--- config.mk ---
export PLATFORM = ihp-sg13g2
export DESIGN_NAME = imem_loader_flat
export DESIGN_NICKNAME = d
export VERILOG_FILES = /design/src/rtl/imem_loader_pkg.sv /design/src/rtl/imem_loader_if.sv /design/src/rtl/imem_loader_byte_assembler.sv /design/src/rtl/imem_loader.sv /design/src/flat_wrapper.sv
export SDC_FILE = /design/constraint.sdc
export NUM_CORES = 1
export LEC_CHECK = 0
export BUFFER_PORTS_ARGS = -buffer_cell sg13g2_buf_1
export CORE_MARGIN = 20
export CORE_UTILIZATION = 51
export CTS_CLUSTER_DIAMETER = 150
export DETAILED_ROUTE_END_ITERATION = 12
export PLACE_DENSITY = 0.83
export SYNTH_ARGS = -nofsm -noshare
export SYNTH_HDL_FRONTEND = slang
export SYNTH_SLANG_ARGS = --single-unit
--- constraint.sdc ---
create_clock -name clk -period 2.71 [get_ports clk]
set_input_delay 0.1355 -clock clk [delete_from_list [all_inputs] [get_ports clk]]
set_output_delay 0.1355 -clock clk [all_outputs]
set_load 0.1 [all_outputs]
--- src/rtl/imem_loader_pkg.sv ---
`default_nettype none
// ============================================================================
// Module   : imem_loader_pkg
// Purpose  : Shared types and constants for the instruction-memory loader.
// Ports    : none (package)
// Revision : 1.0 - initial release
// ============================================================================
package imem_loader_pkg;

   // Bytes assembled per instruction word and byte stride between words.
   localparam int BYTES_PER_WORD = 4;
   localparam int WORD_STRIDE    = 4;

   // Loader FSM encoding.
   localparam logic [2:0] ST_IDLE  = 3'd0;
   localparam logic [2:0] ST_HDR   = 3'd1;
   localparam logic [2:0] ST_DATA  = 3'd2;
   localparam logic [2:0] ST_WRITE = 3'd3;
   localparam logic [2:0] ST_DONE  = 3'd4;
   localparam logic [2:0] ST_ERR   = 3'd5;

   // Named view of the same encoding, handy in waveform viewers.
   typedef enum logic [2:0] {
      IDLE  = ST_IDLE,
      HDR   = ST_HDR,
      DATA  = ST_DATA,
      WRITE = ST_WRITE,
      DONE  = ST_DONE,
      ERR   = ST_ERR
   } state_e;

endpackage : imem_loader_pkg
`default_nettype wire

--- src/rtl/imem_loader_if.sv ---
`default_nettype none
// ============================================================================
// Module   : imem_loader_if
// Purpose  : Byte-stream input handshake plus instruction-memory write port.
// Signals  : in_valid/in_data/in_ready - byte stream (valid/ready)
//            mem_we/mem_addr/mem_wdata - single write port to instr memory
// Modports : master - stream source / memory sink (environment side)
//            slave  - the loader itself
// Revision : 1.0 - initial release
// ============================================================================
interface imem_loader_if;
   logic        in_valid;
   logic [7:0]  in_data;
   logic        in_ready;
   logic        mem_we;
   logic [31:0] mem_addr;
   logic [31:0] mem_wdata;

   modport master (output in_valid, in_data,
                   input  in_ready, mem_we, mem_addr, mem_wdata);
   modport slave  (input  in_valid, in_data,
                   output in_ready, mem_we, mem_addr, mem_wdata);
endinterface : imem_loader_if
`default_nettype wire

--- src/rtl/imem_loader_byte_assembler.sv ---
`default_nettype none
// ============================================================================
// Module   : byte_assembler
// Purpose  : Collects 4 stream bytes into a little-endian 32-bit word.
// Ports    : clk, rst  - clock, async active-high reset
//            take_i    - a byte is transferred this cycle
//            clr_i     - restart assembly from byte 0 (wins over take_i)
//            byte_i    - stream byte
//            word_o    - word including the current byte (valid with full_o)
//            full_o    - the 4th byte is taken this cycle
// Revision : 1.0 - initial release
// ============================================================================
module byte_assembler
   import imem_loader_pkg::*;
(
   input  logic        clk,
   input  logic        rst,
   input  logic        take_i,
   input  logic        clr_i,
   input  logic [7:0]  byte_i,
   output logic [31:0] word_o,
   output logic        full_o
);

   logic [1:0]  cnt_q, cnt_d;
   // Only the three older bytes need storage: the newest byte comes straight
   // from byte_i so the completed word is available in the cycle of the 4th
   // transfer, which lets the header decision happen without an extra cycle.
   logic [23:0] shift_q, shift_d;

   assign word_o = {byte_i, shift_q};
   assign full_o = take_i && (cnt_q == 2'(BYTES_PER_WORD - 1));

   always_comb begin
      cnt_d   = cnt_q;
      shift_d = shift_q;
      if (clr_i) begin
         cnt_d   = 2'd0;
         shift_d = 24'd0;
      end else if (take_i) begin
         // Counter wraps to 0 after the 4th byte, ready for the next word.
         cnt_d   = cnt_q + 2'd1;
         shift_d = word_o[31:8];
      end
   end

   always_ff @(posedge clk or posedge rst) begin
      if (rst) begin
         cnt_q   <= 2'd0;
         shift_q <= 24'd0;
      end else begin
         cnt_q   <= cnt_d;
         shift_q <= shift_d;
      end
   end

endmodule : byte_assembler
`default_nettype wire

--- src/rtl/imem_loader.sv ---
`default_nettype none
// ============================================================================
// Module   : imem_loader
// Purpose  : Fills instruction memory from a byte stream carrying a 32-bit LE
//            word count followed by that many LE instruction words. Holds the
//            core (busy_o) while loading.
// Ports    : clk, rst        - clock, async active-high reset
//            start_i         - one-cycle pulse, begins a load when not busy
//            bus (slave)     - byte stream in, instruction-memory write out
//            busy_o          - load in progress, core PC must be held
//            done_o          - last load completed (sticky until next start)
//            error_o         - last load aborted on bad header (sticky)
//            words_loaded_o  - words written in current/last load
// Revision : 1.0 - initial release
// ============================================================================
module imem_loader
   import imem_loader_pkg::*;
#(
   parameter logic [31:0] BASE_ADDR = 32'h0000_0000,
   parameter int          MAX_WORDS = 256,
   parameter int          CNT_W     = 16
)(
   input  logic             clk,
   input  logic             rst,
   input  logic             start_i,
   imem_loader_if.slave     bus,
   output logic             busy_o,
   output logic             done_o,
   output logic             error_o,
   output logic [CNT_W-1:0] words_loaded_o
);

   logic [2:0]       state_q, state_d;
   logic [31:0]      count_q, count_d;
   logic [31:0]      wdata_q, wdata_d;
   // Also serves as the write index: it equals the index of the next word.
   logic [CNT_W-1:0] words_q, words_d;

   logic        w_ready;
   logic        w_take;
   logic        w_start_ok;
   logic        w_full;
   logic [31:0] w_word;
   logic        w_bad_hdr;
   logic        w_last;
   logic        w_we;

   assign w_ready    = (state_q == ST_HDR) || (state_q == ST_DATA);
   assign w_take     = bus.in_valid && w_ready;
   assign w_start_ok = start_i && ((state_q == ST_IDLE) ||
                                   (state_q == ST_DONE) ||
                                   (state_q == ST_ERR));
   assign w_bad_hdr  = (w_word == 32'd0) || (w_word > 32'(MAX_WORDS));
   assign w_last     = (32'(words_q) == (count_q - 32'd1));
   assign w_we       = (state_q == ST_WRITE);

   byte_assembler u_asm (
      .clk    (clk),
      .rst    (rst),
      .take_i (w_take),
      .clr_i  (w_start_ok),
      .byte_i (bus.in_data),
      .word_o (w_word),
      .full_o (w_full)
   );

   always_comb begin
      state_d = state_q;
      count_d = count_q;
      wdata_d = wdata_q;
      words_d = words_q;
      case (state_q)
         ST_IDLE, ST_DONE, ST_ERR: begin
            if (w_start_ok) begin
               state_d = ST_HDR;
               words_d = '0;
            end
         end
         ST_HDR: begin
            if (w_full) begin
               count_d = w_word;
               state_d = w_bad_hdr ? ST_ERR : ST_DATA;
            end
         end
         ST_DATA: begin
            if (w_full) begin
               wdata_d = w_word;
               state_d = ST_WRITE;
            end
         end
         ST_WRITE: begin
            words_d = words_q + 1'b1;
            state_d = w_last ? ST_DONE : ST_DATA;
         end
         default: state_d = ST_IDLE;
      endcase
   end

   always_ff @(posedge clk or posedge rst) begin
      if (rst) begin
         state_q <= ST_IDLE;
         count_q <= 32'd0;
         wdata_q <= 32'd0;
         words_q <= '0;
      end else begin
         state_q <= state_d;
         count_q <= count_d;
         wdata_q <= wdata_d;
         words_q <= words_d;
      end
   end

   // Address/data are forced to zero outside WRITE so every output reads 0
   // in reset regardless of BASE_ADDR; both are register-driven in WRITE.
   assign bus.in_ready  = w_ready;
   assign bus.mem_we    = w_we;
   assign bus.mem_addr  = w_we ? (BASE_ADDR + 32'(words_q) * 32'(WORD_STRIDE))
                               : 32'd0;
   assign bus.mem_wdata = w_we ? wdata_q : 32'd0;

   assign busy_o         = (state_q == ST_HDR) || (state_q == ST_DATA) ||
                           (state_q == ST_WRITE);
   assign done_o         = (state_q == ST_DONE);
   assign error_o        = (state_q == ST_ERR);
   assign words_loaded_o = words_q;

endmodule : imem_loader
`default_nettype wire
--- src/flat_wrapper.sv ---
// flat-port wrapper written by rule: the top's interface ports become plain ports
module imem_loader_flat import imem_loader_pkg::*;
#(
   parameter logic [31:0] BASE_ADDR = 32'h0000_0000,
   parameter int          MAX_WORDS = 256,
   parameter int          CNT_W     = 16
)
  (clk, rst, start_i, busy_o, done_o, error_o, words_loaded_o, bus_in_valid, bus_in_data, bus_in_ready, bus_mem_we, bus_mem_addr, bus_mem_wdata);
  imem_loader_if bus_i ();
  input  logic clk;
  input  logic rst;
  input  logic start_i;
  output logic busy_o;
  output logic done_o;
  output logic error_o;
  output logic [CNT_W-1:0] words_loaded_o;
  input wire logic [$bits(bus_i.in_valid)-1:0] bus_in_valid;
  input wire logic [$bits(bus_i.in_data)-1:0] bus_in_data;
  output wire logic [$bits(bus_i.in_ready)-1:0] bus_in_ready;
  output wire logic [$bits(bus_i.mem_we)-1:0] bus_mem_we;
  output wire logic [$bits(bus_i.mem_addr)-1:0] bus_mem_addr;
  output wire logic [$bits(bus_i.mem_wdata)-1:0] bus_mem_wdata;
  assign bus_i.in_valid = bus_in_valid;
  assign bus_i.in_data = bus_in_data;
  assign bus_in_ready = bus_i.in_ready;
  assign bus_mem_we = bus_i.mem_we;
  assign bus_mem_addr = bus_i.mem_addr;
  assign bus_mem_wdata = bus_i.mem_wdata;
  imem_loader #(.BASE_ADDR(BASE_ADDR), .MAX_WORDS(MAX_WORDS), .CNT_W(CNT_W)) u_core (.clk(clk), .rst(rst), .start_i(start_i), .bus(bus_i), .busy_o(busy_o), .done_o(done_o), .error_o(error_o), .words_loaded_o(words_loaded_o));
endmodule
==> results.toml, run 1 <==
[placement]
port_buffers = 80
place_congestion = 0.558
pre_cts_ws_ns = 0.928
hpwlAfterDp_microns = 15300

[logic_synthesis]
synthDistinctLibCells = 37
synth-seq-cells = 109
syn_area_sq_um = 10100
synthCells = 549
yosys_warnings = 1
ys_seq_area_share_pct = 52.8
syn_avg_cell_area_sq_um = 18.4
ys.flop_type = "dfrbpq_1"

[pwr]
switching_share_pct = 28.6
p_per_area_nw_per_um2 = 483
pwr-share-clk_pct = 24.1
combPwrFrac_pct = 22.8
power.switching_mw = 1.59
internal_power_mw = 3.97
ir_worst_vdd_v = 0.00438
total_power_mw = 5.56
power_frac_seq_pct = 53.2
p_leak_nw = 557

[critical_path]
cp_top_family = "buffers and inverters"
cp_slowest_cell = "buf_1"
worst-setup-path-type = "flip-flop to output pin"
reg2reg_slack_ns = 1.10
cp_num_buf_inv = 6
arrival_ns = 1.93
rr_startpoint = "u_core.u_asm.cnt_q[0]"
required_ns = 2.57
critical-path-top-cell-by-count = "buf_1"
crit_chain = "inv_4 -> nor2_1 -> nand2_2 -> inv_2 -> buf_1 -> buf_1 -> buf_1 -> and2_1 -> buf_1"
ff2ff_path_depth = 4
reg2reg_to = "u_core.count_q[23]"
critPathLaunchType = "flip-flop"
cp_max_fo = 8
endpoint_kind = "output pin"
slowest_delay_ns = 0.35

[route]
vias_per_cell = 6.40
wl_per_cell_microns = 29.5
wl_metal4_microns = 972
drt-total-wl_microns = 19600
final_antenna_net_count = 0
dr.pass1.iters = 4
via_count = 4244
drt_iter0_drc = 304
wl_metal3_microns = 8210
wl_metal2_microns = 10400
drc = 0

[clock_network]
clockRootBuffer = "buf_8"
cts_buffers = 17
insertion_delay_ns = 0.30
cts_tree = "built"
postCtsSetupBuffers = 0
htreeDepth = 4
clk_path_buf_depth = 2
clk_pin_slew_ns = 0.03
cts_resized = 0
clock-sinks = 109
cts_hold_buf = 0

[sta]
drv_fanout = 1
hold_viol = 0
fin_worst_skew_ns = 0.0117
setup_viol = 0
rsz0062_at_grt = "no"
worst_slack_ns = 0.640
drv_slew = 0
finalSetupTns_ns = 0
slew_headroom_pct = 74.0
fin_crit_sh_pct = 76.4
worstMarginPinSlew_ns = 0.652
period_minus_slack_ns = 2.07
fmax_mhz = 483

[floorplanning]
core_area_sq_um = 19100
die_y_microns = 181
nWellTaps = 0
dieArea_sq_um = 32700
num_rows = 36
die_w_microns = 181
start_util_pct = 52.9
ioPinCount = 97

[cells_and_area]
drive_above_1_share_pct = 4.52
nets = 674
area_growth_pct = 13.6
utilization_pct = 60.0
n_fill_cell = 930
diodes = 0

[global_route]
grt_pass1_wl_microns = 30500
grt_antenna_before_repair = 0
grtUsageTotal_pct = 8.10
grt_max_degree = 17
grt_pass1_vias = 4301
grt_overflow_total = 0

[min_path]
min_from = "bus_in_data[1]"
min_to = "u_core.u_asm.shift_q[17]"
worstHoldPathType = "input pin to flip-flop"
worstHoldPathCells = 3

[run]
maxCapViolations = 0

[outcome]
status = "finished with violations"
violations = "max-fanout violations"
-- stage by stage --
step | hold slack (ns) | std cells | cell area (sq um)
global placement | 0.307 | 643 | 10700
CTS | 0.0470 | 663 | 11500
finish | 0.0671 | 663 | 11500
floorplan | 0.246 | 564 | 10200
detailed placement | 0.310 | 643 | 10700
global route | 0.0579 | 663 | 11500
-- cell usage after synthesis, types with 6 or more instances --
cell type  number  share of area (%)
nor3_1          6               0.54
and2_1         51                4.6
xor2_1         10                1.4
nor2_1         22                1.6
nor4_1         13                1.4
mux2_1         72                 13
buf_2          13                1.2
buf_1          35                2.5
xnor2_1        12                1.7
inv_1          35                1.9
nand3_1        34                3.0
and4_1          6               0.86
dfrbpq_1      109                 53
a21oi_1        10               0.90
nand3b_1        7               0.88
o21ai_1        43                3.9
buf_4           6               0.86
nand2_1        21                1.5
-- metal layers --
| metal | GRT usage (%) | part of all wire, % |
|---|---|---|
| Metal2 | 21.5 | 53 |
| Metal3 | 11.8 | 42 |
| Metal4 | 0.246 | 5.0 |
| Metal5 | 0 | 0.12 |
-- worst reg2reg max path: stages, from the launching register on --
cell and delay (ns):
dfrbpq_1 0.20, nand3_1 0.19, nor3_1 0.57, buf_1 0.34
mux2_1 0.21
-- logic make-up (layout without fill, tap and decap cells) --
| family | Yosys count | count (layout) | share of synthesized area, % |
|---|---|---|---|
| flops | 109 | 109 | 52.8 |
| simple gates | 190 | 190 | 18.2 |
| compound gates | 62 | 62 | 5.88 |
| mux | 73 | 73 | 13.1 |
| xor+xnor | 22 | 22 | 3.16 |
| other cells | 1 | 16 | 0.0717 |
| buf+inv | 92 | 191 | 6.83 |
-- cells in the final DEF, fill, tap and decap left out, types with 2 or more instances in the layout --
cell type,instances
tielo,16
nand2b_1,4
nand3b_1,7
a21oi_1,10
nor3_1,6
nor2b_1,4
a221oi_1,3
nand4_1,3
a22oi_1,3
or3_1,3
and3_1,3
xnor2_1,12
nand2_1,21
buf_2,2
or4_1,3
nor4_2,4
inv_1,38
o21ai_1,43
nand3_1,34
and4_1,6
nor4_1,13
xor2_1,10
nor2_1,22
or2_1,3
dfrbpq_1,109
and2_1,51
buf_1,131
buf_16,16
mux2_1,72
a21o_1,3
-- power by group through the flow --
stage / Combinational (mW) / Clock, mW / Sequential (mW)
global placement: 1.24 / 0 / 2.97
finish: 1.26 / 1.34 / 2.95
floorplan: 0.956 / 0 / 3.01
detailed placement: 1.27 / 0 / 2.98
CTS: 1.28 / 1.35 / 2.96
global route: 1.35 / 1.41 / 3.00
-- area by class of cell --
| cell class | count | area [sq um] | share of cell area (%) |
|---|---|---|---|
| timing repair buffer | 134 | 983 | 8.56 |
| inverter | 37 | 209 | 1.82 |
| tie | 16 | 116 | 1.01 |
| sequential | 109 | 5340 | 46.5 |
| clock inverter | 3 | 16.3 | 0.142 |
| multi-input combinational | 347 | 4080 | 35.5 |
| clock buffer | 17 | 749 | 6.52 |
-- how the worst max path moves through the flow --
stage                       from                 to  slack (ns)  cells past startpoint
3_5_place_dp   u_core.state_q[0]  bus_mem_wdata[11]        0.93                      9
3_3_place_gp   u_core.state_q[0]  bus_mem_wdata[27]        1.00                      9
4_1_cts        u_core.state_q[0]  bus_mem_wdata[29]        0.61                      9
2_1_floorplan                rst  u_core.count_q[0]        0.49                      1
6_report       u_core.state_q[0]  bus_mem_wdata[29]        0.64                      9
5_1_grt        u_core.state_q[0]  bus_mem_wdata[30]        0.46                      9
-- flip-flops by register name, summed over array words and instances, names as in the netlist --
name	flops
u_core.count_q	32
u_core.u_asm.shift_q	24
u_core.state_q	3
u_core.u_asm.cnt_q	2
u_core.wdata_q	32
u_core.words_loaded_o	16
Note: power is estimated with default switching activity, not from simulation.
==> run 2: changes to the inputs <==
- clock period: 2.71 -> 2.1 ns (I/O delays scaled with it)
==> results.toml, run 2 (synthesized netlist as in run 1, its figures left out) <==
[floorplanning]
die_y_microns = 181
ioPinCount = 97
core_area_sq_um = 19100
num_rows = 36
dieArea_sq_um = 32700
start_util_pct = 52.9
die_w_microns = 181
nWellTaps = 0

[pwr]
combPwrFrac_pct = 23.0
pwr-share-clk_pct = 23.9
ir_worst_vdd_v = 0.00409
p_per_area_nw_per_um2 = 623
power.switching_mw = 2.06
internal_power_mw = 5.14
power_frac_seq_pct = 53.1
p_leak_nw = 549
switching_share_pct = 28.6

[clock_network]
clockRootBuffer = "buf_8"
postCtsSetupBuffers = 0
cts_buffers = 17
clk_pin_slew_ns = 0.03
htreeDepth = 4
clock-sinks = 109
clk_path_buf_depth = 2
insertion_delay_ns = 0.30
cts_hold_buf = 0
cts_resized = 0
cts_tree = "built"

[route]
drt_iter0_drc = 179
drt-total-wl_microns = 20000
wl_per_cell_microns = 30.0
vias_per_cell = 6.33
wl_metal3_microns = 8430
drc = 0
dr.pass1.iters = 4
final_antenna_net_count = 0
wl_metal4_microns = 656
wl_metal2_microns = 10900
via_count = 4200

[cells_and_area]
nets = 675
final_common_cell = "dfrbpq_1"
drive_above_1_share_pct = 9.79
layout_common_cells = "109 x dfrbpq_1, 98 x buf_1, 72 x mux2_1, 51 x and2_1, 43 x o21ai_1"
top_regs = "u_core.count_q x32, u_core.wdata_q x32, u_core.u_asm.shift_q x24"
area_growth_pct = 14.3
diodes = 0
n_fill_cell = 953

[critical_path]
endpoint_kind = "output pin"
cp_slowest_cell = "buf_1"
slowest_delay_ns = 0.35
arrival_ns = 1.71
crit_chain = "inv_4 -> nor2_1 -> nand2_2 -> inv_2 -> buf_1 -> buf_1 -> and2_1 -> buf_1"
required_ns = 2.00
critPathLaunchType = "flip-flop"
critical-path-top-cell-by-count = "buf_1"
worst-setup-path-type = "flip-flop to output pin"
cp_top_family = "buffers and inverters"
cp_max_fo = 7
cp_num_buf_inv = 5

[sta]
hold_viol = 0
setup_viol = 0
slew_headroom_pct = 80.3
hold_ws_ns = 0.0227
fin_worst_skew_ns = 0.00670
rsz0062_at_grt = "no"
drv_fanout = 1
worstMarginPinSlew_ns = 0.493
finalSetupTns_ns = 0
drv_slew = 0
period_minus_slack_ns = 1.82
fin_crit_sh_pct = 86.6
fmax_mhz = 550

[global_route]
grt_overflow_total = 0
grt_antenna_before_repair = 0
grt_pass1_wl_microns = 31100
grt_pass1_vias = 4296
grt_max_degree = 17
grtUsageTotal_pct = 8.29

[outcome]
violations = "max-fanout violations"
status = "finished with violations"

[min_path]
worstHoldPathType = "input pin to flip-flop"

[placement]
hpwlAfterDp_microns = 15600
port_buffers = 80
place_congestion = 0.562

[run]
maxCapViolations = 0
[run 2: worst paths after layout]
check	end	slack [ns]	cells past startpoint	from
max	bus_mem_wdata[7]	0.28	8	u_core.state_q[0]
min	u_core.u_asm.shift_q[19]	0.02	3	bus_in_data[3]
max reg2reg	u_core.state_q[2]	0.57	6	u_core.count_q[0]
min reg2reg	u_core.wdata_q[11]	0.32	1	u_core.wdata_q[11]
max in group asynchronous	u_core.wdata_q[23]	1.31	5	rst
min in group asynchronous	u_core.count_q[23]	0.07	2	rst
[run 2: area by class of cell]
type	instances	area (sq um)	share of cell area (%)
Sequential cell	109	5340	46.2
Inverter	37	210	1.82
Clock buffer	17	749	6.48
Timing Repair Buffer	135	1050	9.10
Clock inverter	3	16.3	0.141
Tie cell	16	116	1.00
Multi-Input combinational cell	347	4080	35.3
[run 2: power groups by stage]
stage	Sequential, mW	Clock [mW]	Combinational [mW]
2_1_floorplan	3.87	0	1.23
3_3_place_gp	3.83	0	1.62
3_5_place_dp	3.85	0	1.66
4_1_cts	3.83	1.74	1.67
5_1_grt	3.88	1.82	1.76
6_report	3.82	1.72	1.66
[run 2: stage by stage]
step	std cells	setup slack [ns]	util, %	area [sq um]	power (mW)
after global routing	664	0.0900	60.4	11600	7.46
after global placement	644	0.649	56.4	10800	5.45
after detailed placement	644	0.584	56.4	10800	5.51
after floorplan	564	0.360	-	10200	5.11
final	664	0.282	60.4	11600	7.20
after CTS	664	0.255	60.4	11600	7.24
[run 2: worst reg2reg max path, stage by stage, from the launching register on]
cell	delay (ns)
dfrbpq_1	0.23
or4_1	0.33
nor4_2	0.16
mux2_1	0.20
a221oi_1	0.16
and4_1	0.22
a21o_1	0.11
[run 2: per-layer routing]
layer | part of all wire [%] | GRT usage [%]
Metal4 | 3.3 | 0.123
Metal3 | 42 | 12.3
Metal5 | 0 | 0
Metal2 | 54 | 21.9
==> run 3: changes to the inputs <==
- PLACE_DENSITY: 0.83 -> 0.82
- SYNTH_HIERARCHICAL: not set -> 1
==> results.toml, run 3 <==
[critical_path]
arrival_ns = 1.81
reg2reg_slack_ns = 0.22
required_ns = 2.00
ff2ff_path_depth = 10
critPathLaunchType = "flip-flop"
rr_startpoint = "u_core/state_q[0]"
cp_max_fo = 8
reg2reg_to = "u_core/wdata_q[8]"
endpoint_kind = "output pin"
worst-setup-path-type = "flip-flop to output pin"

[floorplanning]
start_util_pct = 52.8
nWellTaps = 0
num_rows = 37
ioPinCount = 97
die_w_microns = 185
die_y_microns = 185
core_area_sq_um = 20200
dieArea_sq_um = 34100

[cells_and_area]
layout_common_cells = "109 x dfrbpq_1, 89 x buf_1, 66 x mux2_1, 46 x and2_1, 43 x nand2_1"
drive_above_1_share_pct = 13.9
area_growth_pct = 12.5
diodes = 0
final_common_cell = "dfrbpq_1"
top_regs = "u_core/count_q x32, u_core/wdata_q x32, u_core/u_asm/shift_q x24"
nets = 688

[sta]
period_minus_slack_ns = 1.92
finalSetupTns_ns = 0
setup_viol = 0
rsz0062_at_grt = "no"
slew_headroom_pct = 82.3
worstMarginPinSlew_ns = 0.444
drv_slew = 0
fmax_mhz = 521
drv_fanout = 1
fin_crit_sh_pct = 91.4
hold_viol = 0
fin_worst_skew_ns = 0.00792

[clock_network]
clk_pin_slew_ns = 0.03
insertion_delay_ns = 0.30
postCtsSetupBuffers = 0
cts_hold_buf = 0
htreeDepth = 4
cts_tree = "built"
cts_resized = 0
cts_buffers = 17
clockRootBuffer = "buf_8"
clock-sinks = 109
clk_path_buf_depth = 2

[logic_synthesis]
synthDistinctLibCells = 34
yosys.area.top_type = "dfrbpq_1"
syn_avg_cell_area_sq_um = 18.6
synth.area.top_cells = "dfrbpq_1 50%, mux2_1 11%, and2_1 3.9%"
ys_seq_area_share_pct = 50.0
synth_top_cells_by_count = "109 x dfrbpq_1, 66 x mux2_1, 46 x and2_1"
synthCells = 574
ys.flop_type = "dfrbpq_1"
yosys_warnings = 5
syn_area_sq_um = 10700
yosysMostFrequentCell = "dfrbpq_1"
synth-seq-cells = 109
synth_top_area_share_pct = 50.0

[route]
final_antenna_net_count = 0
wl_per_cell_microns = 29.6
vias_per_cell = 6.42
drt_iter0_drc = 218
via_count = 4343
drc = 0
drt-total-wl_microns = 20000
dr.pass1.iters = 4

[global_route]
grt_antenna_before_repair = 0
grtUsageTotal_pct = 7.92
grt_overflow_total = 0
grt_pass1_wl_microns = 30600
grt_pass1_vias = 4291
grt_max_degree = 17

[placement]
port_buffers = 80
place_congestion = 0.504
hpwlAfterDp_microns = 15500

[min_path]
worstHoldPathCells = 3
min_to = "u_core/u_asm/shift_q[17]"
worstHoldPathType = "input pin to flip-flop"
min_from = "bus_in_data[1]"

[run]
maxCapViolations = 0

[outcome]
violations = "max-fanout violations"
status = "finished with violations"

[pwr]
total_power_mw = 7.41
p_leak_nw = 608
ir_worst_vdd_v = 0.00735
p_per_area_nw_per_um2 = 617
==> run 3: metrics by stage <==
stage	setup WS, ns	hold slack (ns)	cells	util [%]	area (sq um)
finish	0.181	0.0423	677	59.4	12000
global route	0.0255	0.0329	677	59.4	12000
CTS	0.124	0.0248	677	59.4	12000
detailed placement	0.248	0.309	657	55.7	11200
global placement	0.405	0.308	657	55.7	11200
floorplan	0.0104	0.213	589	-	10800
==> run 3: how the worst max path moves through the flow <==
stage                             end  cells after the start         startpoint
floorplan           u_core/wdata_q[8]                     12  u_core/state_q[1]
global placement    u_core/wdata_q[8]                     10  u_core/state_q[1]
detailed placement  u_core/wdata_q[8]                     10  u_core/state_q[0]
CTS                   bus_mem_addr[4]                      8  u_core/state_q[1]
global route        bus_mem_wdata[18]                      8  u_core/state_q[1]
finish              bus_mem_wdata[18]                      8  u_core/state_q[1]
==> run 3: cells by family (layout without fill, tap and decap cells) <==
logic type / count (synthesis) / after routing / share of synthesized area (%)
other: 1 / 16 / 0.0680
flip-flops: 109 / 109 / 50.0
buffers and inverters: 85 / 173 / 9.48
XOR/XNOR: 18 / 18 / 2.45
AO/OA/AOI/OAI: 79 / 79 / 8.34
multiplexers: 66 / 66 / 11.2
AND/OR/NAND/NOR: 216 / 216 / 18.4
==> run 3: layer usage <==
layer	GRT usage, %	part of all wire [%]	wire length [microns]
Metal5	0	0.34	68
Metal3	12.0	42	8440
Metal2	20.3	52	10500
Metal4	0.359	5.1	1030
==> run 3: worst max-delay path, stage by stage, from the launching register on <==
cell and delay, ns:
dfrbpq_1 0.23, inv_1 0.13, or2_1 0.22, inv_1 0.11
buf_1 0.16, buf_1 0.18, buf_1 0.20, and2_1 0.13
buf_4 0.16
==> run 3: power breakdown <==
group | internal, mW | switching [mW] | total [mW]
Sequential | 3.54 | 0.348 | 3.88
Combinational | 0.712 | 1.11 | 1.82
Clock | 1.14 | 0.564 | 1.71
==> run 3: area by class of cell <==
class                           instances  area [sq um]
Fill cell                             974          8200
Sequential cell                       109          5340
Multi-Input combinational cell        379          4320
Timing Repair Buffer                  139          1390
Clock buffer                           17           749
Tie cell                               16           116
Inverter                               14          76.2
Clock inverter                          3          16.3
